<file path="src/rtl/phy_tx_arbiter.sv">
// phy_tx_arbiter: shares the PHY transmit word slot among N_REQ requesters,
// round-robin with a per-grant burst limit, one word per WORD_PERIOD cycles.
module phy_tx_arbiter #(
    parameter int N_REQ       = 4,
    parameter int DATA_W      = 32,
    parameter int WORD_PERIOD = 16,
    parameter int MAX_BURST   = 4
) (
    input  logic                     clk_32f,
    input  logic                     reset,
    input  logic [N_REQ-1:0]         req,
    input  logic [N_REQ*DATA_W-1:0]  data_req,
    output logic [N_REQ-1:0]         ack,
    output logic [DATA_W-1:0]        data_out,
    output logic                     valid_out,
    output logic [$clog2(N_REQ)-1:0] grant_id,
    output logic                     slot_start
);
    localparam int ID_W = $clog2(N_REQ);
    localparam int CW   = $clog2(WORD_PERIOD);
    localparam int BW   = $clog2(MAX_BURST + 1);

    logic [CW-1:0]     r_cnt;
    logic [BW-1:0]     r_burst;
    logic [ID_W-1:0]   r_ptr;
    logic [ID_W-1:0]   r_gid;
    logic              r_valid;
    logic [DATA_W-1:0] r_data;
    logic [N_REQ-1:0]  r_ack;
    logic              r_slot;

    logic              w_boundary;
    logic              w_cont;
    logic              w_found;
    logic              w_take;
    logic [ID_W-1:0]   w_idx;
    logic [ID_W-1:0]   w_sel;
    logic [ID_W-1:0]   w_next;

    assign w_boundary = r_cnt == CW'(WORD_PERIOD - 1);
    assign w_cont     = req[r_gid] && r_valid && (r_burst < BW'(MAX_BURST));
    assign w_next     = w_cont ? r_gid : w_sel;
    assign w_take     = w_cont || w_found;

    // r_ptr is one past the last new grant, so the current owner is searched last
    always_comb begin
        w_found = 1'b0;
        w_sel   = r_gid;
        w_idx   = '0;
        for (int k = N_REQ - 1; k >= 0; k--) begin
            w_idx = r_ptr + ID_W'(k);
            if (req[w_idx]) begin
                w_found = 1'b1;
                w_sel   = w_idx;
            end
        end
    end

    always_ff @(posedge clk_32f or negedge reset) begin
        if (!reset) begin
            r_cnt   <= '0;
            r_burst <= '0;
            r_ptr   <= '0;
            r_gid   <= '0;
            r_valid <= 1'b0;
            r_data  <= '0;
            r_ack   <= '0;
            r_slot  <= 1'b0;
        end else begin
            r_cnt  <= w_boundary ? '0 : r_cnt + CW'(1);
            r_slot <= w_boundary;
            r_ack  <= '0;
            if (w_boundary) begin
                r_valid <= w_take;
                r_data  <= w_take ? data_req[w_next*DATA_W +: DATA_W] : '0;
                r_ack   <= w_take ? N_REQ'(1) << w_next : '0;
                if (w_cont) begin
                    r_burst <= r_burst + BW'(1);
                end else if (w_found) begin
                    r_gid   <= w_sel;
                    r_burst <= BW'(1);
                    r_ptr   <= w_sel + ID_W'(1);
                end
            end
        end
    end

    assign ack        = r_ack;
    assign data_out   = r_data;
    assign valid_out  = r_valid;
    assign grant_id   = r_gid;
    assign slot_start = r_slot;
endmodule

</file>
<file path="config.mk">
export PLATFORM = ihp-sg13g2
export DESIGN_NAME = phy_tx_arbiter
export DESIGN_NICKNAME = d
export VERILOG_FILES = /design/src/rtl/phy_tx_arbiter.sv
export SDC_FILE = /design/constraint.sdc
export NUM_CORES = 1
export LEC_CHECK = 0
export BUFFER_PORTS_ARGS = -buffer_cell sg13g2_buf_2
export CORE_ASPECT_RATIO = 1.2
export CORE_MARGIN = 30
export CORE_UTILIZATION = 55
export DETAILED_ROUTE_END_ITERATION = 10
export GPL_ROUTABILITY_DRIVEN = 0
export PLACE_DENSITY = 0.88
export SETUP_SLACK_MARGIN = 0.05
export SYNTH_ARGS = -nofsm -noshare
export SYNTH_HDL_FRONTEND = slang
export SYNTH_SLANG_ARGS = --single-unit
</file>
<file path="constraint.sdc">
create_clock -name clk_32f -period 2.1 [get_ports clk_32f]
set_input_delay 0.105 -clock clk_32f [delete_from_list [all_inputs] [get_ports clk_32f]]
set_output_delay 0.105 -clock clk_32f [all_outputs]
set_load 0.03 [all_outputs]
</file>
==> results.toml, run 1 <==
[worst_setup_path]
crit_chain = "mux2_1 > nand3_1 > nand2_2 > or3_1 > buf_2 > buf_1 > a221oi_1 > or3_1"
critPathMaxStageDelay_ns = 0.29
required_ns = 2.22
critPathMaxFanout = 8
cp-endpoint = "data_out[17]$_DFFE_PN0P_"
end_kind = "flop"
critPathLaunch = "grant_id[0]$_DFFE_PN0P_"
startpoint_type = "flop"
arrival_ns = 1.94
reg2reg_slack_ns = 0.27
crit_type = "flop to flop"
r2r-start = "grant_id[0]$_DFFE_PN0P_"
r2r-end = "data_out[17]$_DFFE_PN0P_"
crit_top_cell = "or3_1"
ff2ff_path_depth = 8
cp_slowest_cell = "nand3_1"

[grt]
grt_start_max_net_pins = 9
grt_pass1_wl_um = 31400
grt_pass1_vias = 4220
antenna_found_initial = 0
track_usage_pct = 9.45
grt_overflow = 0

[power]
peakVddDrop_mv = 5.93
leakage_nw = 304
powerDensity_nw_per_um2 = 545

[synth]
yosysWarnings = 1
netlist_top_cells_area = "dfrbpq_1 (34%), a221oi_1 (14%), o21ai_1 (9.4%), nand3_1 (8.8%), or3_1 (6.2%)"
ys_seq_area_share_pct = 34.2
ys_types = 33
synth_top_area_share_pct = 34.2
syn_area_um2 = 7020
synth_nets = 582
syn-instance-count = 448
synth_commonest_cells = "o21ai_1 (73), nand3_1 (68), a221oi_1 (66)"
syn_avg_cell_area_um2 = 15.7
synth_ff_type = "dfrbpq_1"
ys_ff_latch = 49
synth.most_common_cell = "o21ai_1"
post-synth-top-area-cell = "dfrbpq_1"

[clock_tree]
cts.clk_slew.worst_paths_ns = 0.05
clockRootBuffer = "buf_4"
ctsHoldBuffers = 0
ctsHtreeMaxLevel = 3
cts_tree = "built"
cts_made_buffers = 9
cts_max_path_buffers = 2
clock_sinks = 49
clock_latency_ns = 0.23
post_cts_resized = 0
postCtsSetupBuffers = 0

[sta]
finalCritPeriodShare_pct = 87.0
setup_viol_count_final = 0
tightestPinTransition_ns = 0.458
finClkSkew_ns = 0.00490
slew_viol_final = 0
hold_viol = 0
fin_setup_tns_ns = 0
maxSlewHeadroom_pct = 81.7
drv_fanout = 0
fmax_mhz = 547
period_minus_slack_ns = 1.83
rsz0062_at_grt = "false"

[drt]
vias = 4496
routed_wl_um = 21700
post_drt_wl_per_cell_um = 33.2
drc = 0
antenna_left = 0
first_pass_iters = 4
via_per_inst = 6.89
drtIter0Drc = 339

[die]
ios = 174
core_area_um2 = 12400
die-area_um2 = 30000
tapCellCount = 0
rows = 32
start_util_pct = 56.5
die_y_um = 184
die_x_um = 163

[placed_design]
port_buffers = 173
postPlaceCellArea_um2 = 8160
dp.final_hpwl_um = 18300

[finish]
final_util_pct = 67.0
fillers = 650
final_cell_area_um2 = 8330
drive_gt1_share_pct = 29.4
area_delta_synth_final_pct = 18.7
nNetsFinal = 782
diodes = 0

[worst_hold_path]
hp-class = "input pin to asynchronous set/reset pin"

[status]
outcome = "finished clean"

[flow_run]
maxCapViolCount = 0
state kept, by name, indices dropped and copies added, names as in the netlist:
register / count
ack: 4
data_out: 32
grant_id: 2
r_burst: 3
r_cnt: 4
r_ptr: 2
slot_start: 1
valid_out: 1
report_power, final:
group,internal [mW],switching (mW)
sequential,1.70,0.136
combinational,0.824,1.49
clock,0.168,0.223
worst max-delay path: cells and delay by family, from the launching register on:
kind	cells	cell delay, ns
compound gates	1	0.14
buf+inv	2	0.35
flops	1	0.23
mux	1	0.17
simple gates	4	0.82
cell families after synthesis:
logic type,share of synthesized area (%)
multiplexers,0.828
XOR/XNOR,0.828
buffers and inverters,15.0
AND/OR/NAND/NOR,24.5
flip-flops,34.2
AO/OA/AOI/OAI,24.6
cells in the final DEF, fill, tap and decap left out, types with 3 or more instances in the layout:
cell      synthesis  layout
inv_1             7      14
nor2_1            4       4
a21o_1            4       4
nor2b_1           3       3
nand2_1           4       4
nand4_1           3       3
or2_1             3       3
nand2b_1          5       5
or3_1            34      34
a221oi_1         66      66
nand3_1          68      68
dfrbpq_1         49      49
buf_1            20      78
o21ai_1          73      73
and2_1           33      33
buf_2            11     175
a21oi_1           5       5
buf_4            18       9
nand2_2           4       4
nand3b_1          3       3
per-stage QoR:
step           total power [mW]  setup WS [ns]  hold slack (ns)  instances
6_report                   4.54          0.273            0.110        653
5_1_grt                    4.79          0.142           0.0934        653
4_1_cts                    4.53          0.295            0.103        653
3_5_place_dp               4.13          0.308            0.275        637
3_3_place_gp               4.04          0.448            0.272        637
2_1_floorplan              3.87          0.677            0.202        448
cell type report:
type	count	area (µm²)	share of cell area, %
Sequential cell	49	2400	28.8
Multi-Input combinational cell	328	3570	42.8
Timing Repair Buffer	253	2150	25.9
Clock buffer	9	131	1.57
Inverter	7	38.1	0.458
Clock inverter	7	38.1	0.458
how the worst min path moves through the flow:
stage	from	endpoint	depth (start not counted)
floorplan	reset	ack[0]$_DFF_PN0_	0
global placement	r_cnt[3]$_DFF_PN0_	r_cnt[3]$_DFF_PN0_	1
detailed placement	r_cnt[3]$_DFF_PN0_	r_cnt[3]$_DFF_PN0_	1
CTS	reset	data_out[21]$_DFFE_PN0P_	1
global route	reset	data_out[21]$_DFFE_PN0P_	1
finish	reset	data_out[21]$_DFFE_PN0P_	1
routing by layer:
metal   track usage [%]  vias up  part of all wire (%)  wire (µm)
Metal5                0        -                     0          0
Metal4             1.11        0                   7.9       1710
Metal3             12.9      294                    40       8570
Metal2             25.3     2057                    53      11400
Metal1                -     2145                     -          -
No activity file was read; power rests on OpenSTA's default activity.
==> run 2: changes to the inputs <==
==> constraint.sdc (replaced) <==
create_clock -name clk_32f -period 2.1 [get_ports clk_32f]
set_input_delay 0.315 -clock clk_32f [delete_from_list [all_inputs] [get_ports clk_32f]]
set_output_delay 0.315 -clock clk_32f [all_outputs]
set_load 0.03 [all_outputs]
==> run 2 against run 1 <==
Against the previous run:
- sequential cell count stayed put
- non-clock buffer count is 13 higher
- sequential power hardly changed
- critical path depth is 1 higher
- first-iteration DRC count is 37% higher
- global-route usage hardly changed
- routed wire length is 0.24% higher
- clock power hardly changed
- via count is 0.13% lower
- final cell count is 2.0% higher
- maximum frequency is 2.0% lower
- critical endpoint is now data_out[1]$_DFFE_PN0P_
- largest power group unchanged
- highest routed layer unchanged
==> results.toml, run 2 (synthesized netlist as in run 1, its figures left out) <==
[drt]
drtIter0Drc = 464
antenna_left = 0
drc = 0
routed_wl_um = 21700
post_drt_wl_per_cell_um = 32.6
vias = 4490
via_per_inst = 6.74
first_pass_iters = 5

[clock_tree]
clockRootBuffer = "buf_4"
cts_tree = "built"
cts_max_path_buffers = 2
post_cts_resized = 0
cts.clk_slew.worst_paths_ns = 0.05
clock_sinks = 49
cts_made_buffers = 9
clock_latency_ns = 0.23
postCtsSetupBuffers = 0
ctsHtreeMaxLevel = 3
ctsHoldBuffers = 0

[finish]
layout_commonest_cell = "buf_2"
nNetsFinal = 795
final_util_pct = 67.9
layout_common_cells = "buf_2 (178), buf_1 (86), o21ai_1 (73), nand3_1 (68), a221oi_1 (66)"
fillers = 633
final_cells = 666
drive_gt1_share_pct = 29.6
area_delta_synth_final_pct = 20.3
largest_register_ff_count = 32
diodes = 0

[grt]
grt_pass1_vias = 4360
grt_start_max_net_pins = 9
grt_overflow = 0
track_usage_pct = 9.43
antenna_found_initial = 0
grt_pass1_wl_um = 31500

[sta]
hold_viol = 0
maxSlewHeadroom_pct = 85.4
setup_viol_count_final = 0
tightestPinTransition_ns = 0.366
finClkSkew_ns = 0.00473
fin_setup_tns_ns = 0
finalCritPeriodShare_pct = 88.8
rsz0062_at_grt = "false"
fmax_mhz = 536
slew_viol_final = 0
drv_fanout = 0
period_minus_slack_ns = 1.87

[placed_design]
port_buffers = 173
dp.final_hpwl_um = 18500
numPlacedInstances = 650

[die]
start_util_pct = 56.5
die_x_um = 163
die_y_um = 184
die-area_um2 = 30000
tapCellCount = 0
core_area_um2 = 12400
ios = 174
rows = 32

[worst_setup_path]
ff2ff_path_depth = 9
cp_slowest_cell = "dfrbpq_1"
arrival_ns = 1.98
crit_chain = "mux2_1 > nand3_1 > buf_1 > buf_1 > buf_1 > buf_1 > nand3_1 > a221oi_1 > or3_1"
required_ns = 2.22
startpoint_type = "flop"
end_kind = "flop"
crit_top_cell = "buf_1"
critPathMaxFanout = 8
critPathMaxStageDelay_ns = 0.26
path_delay_family = "buffers and inverters"
crit_buf_inv = 4
cp_num_cells = 9
crit_type = "flop to flop"

[flow_run]
maxCapViolCount = 0

[power]
powerDensity_nw_per_um2 = 546
peakVddDrop_mv = 5.37
leakage_nw = 302
power_mw = 4.61

[status]
outcome = "finished clean"

[worst_hold_path]
hp-class = "input pin to asynchronous set/reset pin"
[run 2: cell count changes in the layout (fill, tap and decap cells not counted), sizes merged]
cell  delta
buf     +13
[run 2: metrics by stage]
stage	cell area, µm²	hold WS [ns]	worst slack [ns]
floorplan	7020	0.261	0.658
global placement	8270	0.271	0.303
detailed placement	8270	0.289	0.202
CTS	8440	0.284	0.261
global route	8440	0.275	0.104
finish	8440	0.297	0.235
[run 2: metal layers]
| layer | GRT usage (%) | up-vias | wire length, µm |
|---|---|---|---|
| Metal1 | - | 2175 | - |
| Metal4 | 0.539 | 0 | 1570 |
| Metal3 | 13.1 | 265 | 8800 |
| Metal2 | 25.5 | 2050 | 11400 |
| Metal5 | 0 | - | 0 |
[run 2: power breakdown]
part           internal [mW]  switching (mW)  total [mW]
logic                  0.872            1.50        2.38
clock network          0.168           0.221       0.389
registers               1.70           0.136        1.84
total                   2.75            1.86        4.61
[run 2: path summary, 6_finish.rpt]
kind	start	to	slack [ns]
worst max register to register	grant_id[0]$_DFFE_PN0P_	data_out[1]$_DFFE_PN0P_	0.23
worst min-delay path	reset	ack[0]$_DFF_PN0_	0.30
worst min register to register	r_cnt[3]$_DFF_PN0_	r_cnt[3]$_DFF_PN0_	0.30
worst max-delay path	grant_id[0]$_DFFE_PN0P_	data_out[1]$_DFFE_PN0P_	0.23
max in group asynchronous	reset	data_out[0]$_DFFE_PN0P_	1.23
min in group clk_32f	r_cnt[3]$_DFF_PN0_	r_cnt[3]$_DFF_PN0_	0.30
[run 2: area by class of cell]
| class | instances | area, µm² | area share (%) |
|---|---|---|---|
| Clock buffer | 9 | 131 | 1.55 |
| Clock inverter | 7 | 38.1 | 0.451 |
| Inverter | 7 | 38.1 | 0.451 |
| Multi-Input combinational cell | 328 | 3570 | 42.2 |
| Sequential cell | 49 | 2400 | 28.4 |
| Timing Repair Buffer | 266 | 2270 | 26.9 |
==> run 3: changes to the inputs <==
- CORE_UTILIZATION: 55 -> 45
- PLACE_DENSITY: 0.88 -> 0.74
==> run 3 against run 2 <==
Against the previous run:
- die area grew 14%
- via count fell by 4.5%
- maximum frequency grew 7.2%
- final cell count shrank 0.90%
- sequential power hardly changed
- design area is 0.39% lower
- routed wire length down 0.27%
- utilization fell by 13 points
- hold slack got worse by 0.011 ns
- sequential share of layout area up 0.11 points
- total power fell by 0.78%
==> results.toml, run 3 (synthesized netlist as in run 1, its figures left out) <==
[status]
outcome = "finished clean"

[clock_tree]
clock_sinks = 49
cts_made_buffers = 9
ctsHtreeMaxLevel = 3
postCtsSetupBuffers = 0
cts_max_path_buffers = 2
ctsHoldBuffers = 0
clockRootBuffer = "buf_4"
clock_latency_ns = 0.23
cts.clk_slew.worst_paths_ns = 0.05
cts_tree = "built"
post_cts_resized = 0

[power]
internal_power_mw = 2.74
peakVddDrop_mv = 4.18
power_mw = 4.57
power.switching_mw = 1.83
leakage_nw = 479
p_seq_share_pct = 40.3
p_sw_share_pct = 40.1
p_comb_share_pct = 51.2
powerDensity_nw_per_um2 = 543
clockPowerShare_pct = 8.5

[drt]
vias = 4288
antenna_left = 0
routed_wl_um = 21700
post_drt_wl_per_cell_um = 32.8
drc = 0
via_per_inst = 6.50
drtIter0Drc = 337
first_pass_iters = 6

[worst_setup_path]
startpoint_type = "flop"
end_kind = "flop"
required_ns = 2.22
crit_type = "flop to flop"
arrival_ns = 1.86
critPathMaxFanout = 8

[die]
tapCellCount = 0
die_y_um = 197
rows = 36
ios = 174
die-area_um2 = 34200
die_x_um = 174
core_area_um2 = 15400
start_util_pct = 45.5

[sta]
fmax_mhz = 575
maxSlewHeadroom_pct = 89.4
finalCritPeriodShare_pct = 82.9
hold_viol = 0
drv_fanout = 0
tightestPinTransition_ns = 0.266
rsz0062_at_grt = "false"
slew_viol_final = 0
period_minus_slack_ns = 1.74
setup_viol_count_final = 0
finClkSkew_ns = 0.00861
fin_setup_tns_ns = 0

[finish]
drive_gt1_share_pct = 30.5
layout_commonest_cell = "buf_2"
layout_common_cells = "buf_2 (183), buf_1 (76), o21ai_1 (73), nand3_1 (68), a221oi_1 (66)"
largest_register_ff_count = 32
area_delta_synth_final_pct = 19.8
nNetsFinal = 789
diodes = 0

[worst_hold_path]
hp-class = "input pin to asynchronous set/reset pin"

[placed_design]
port_buffers = 173
dp.final_hpwl_um = 18400

[grt]
track_usage_pct = 8.14
grt_pass1_wl_um = 31200
grt_pass1_vias = 4231
grt_overflow = 0
antenna_found_initial = 0
grt_start_max_net_pins = 9

[flow_run]
maxCapViolCount = 0
## run 3: cell types whose count changed in the layout (fill, tap and decap cells not counted), sizes merged
cell  before  now
buf      275  269
## run 3: layout make-up
cell class,count,area (µm²)
Timing Repair Buffer,260,2240
Clock buffer,9,131
Fill cell,914,7010
Multi-Input combinational cell,328,3570
Inverter,7,38.1
Sequential cell,49,2400
Clock inverter,7,38.1
## run 3: per-layer routing
| metal | track usage, % | routed length, µm |
|---|---|---|
| Metal2 | 21.9 | 11900 |
| Metal3 | 11.5 | 8660 |
| Metal4 | 0.349 | 1080 |
| Metal5 | 0 | 0 |
## run 3: final timing paths
kind / end / slack [ns] / start / depth (start not counted)
max: data_out[28]$_DFFE_PN0P_ / 0.36 / grant_id[0]$_DFFE_PN0P_ / 9
min: ack[0]$_DFF_PN0_ / 0.29 / reset / 1
max reg2reg: data_out[28]$_DFFE_PN0P_ / 0.36 / grant_id[0]$_DFFE_PN0P_ / 9
min reg2reg: r_cnt[0]$_DFF_PN0_ / 0.31 / r_cnt[0]$_DFF_PN0_ / 1
max in group asynchronous: data_out[8]$_DFFE_PN0P_ / 1.20 / reset / 4
min in group clk_32f: r_cnt[0]$_DFF_PN0_ / 0.31 / r_cnt[0]$_DFF_PN0_ / 1
## run 3: power groups by stage
stage          clock [mW]  sequential [mW]  combinational, mW
2_1_floorplan           0             2.09               1.77
3_3_place_gp            0             1.85               2.29
3_5_place_dp            0             1.86               2.32
4_1_cts             0.396             1.85               2.34
5_1_grt             0.432             1.87               2.54
6_report            0.386             1.84               2.34
## run 3: metrics by stage
stage / area (µm²) / hold slack (ns) / setup slack, ns / utilization [%] / instances
after floorplan: 7020 / 0.261 / 0.658 / - / 448
after global placement: 8240 / 0.271 / 0.313 / 53.4 / 644
after detailed placement: 8240 / 0.290 / 0.203 / 53.4 / 644
after CTS: 8410 / 0.274 / 0.368 / 54.5 / 660
after global routing: 8410 / 0.260 / 0.233 / 54.5 / 660
final: 8410 / 0.287 / 0.360 / 54.5 / 660
## run 3: critical path, stage by stage (launching register included)
cell,delay [ns]
dfrbpq_1,0.26
mux2_1,0.21
nand3_1,0.07
buf_1,0.17
buf_1,0.16
buf_1,0.18
buf_1,0.19
nand3_1,0.12
a221oi_1,0.15
or3_1,0.12
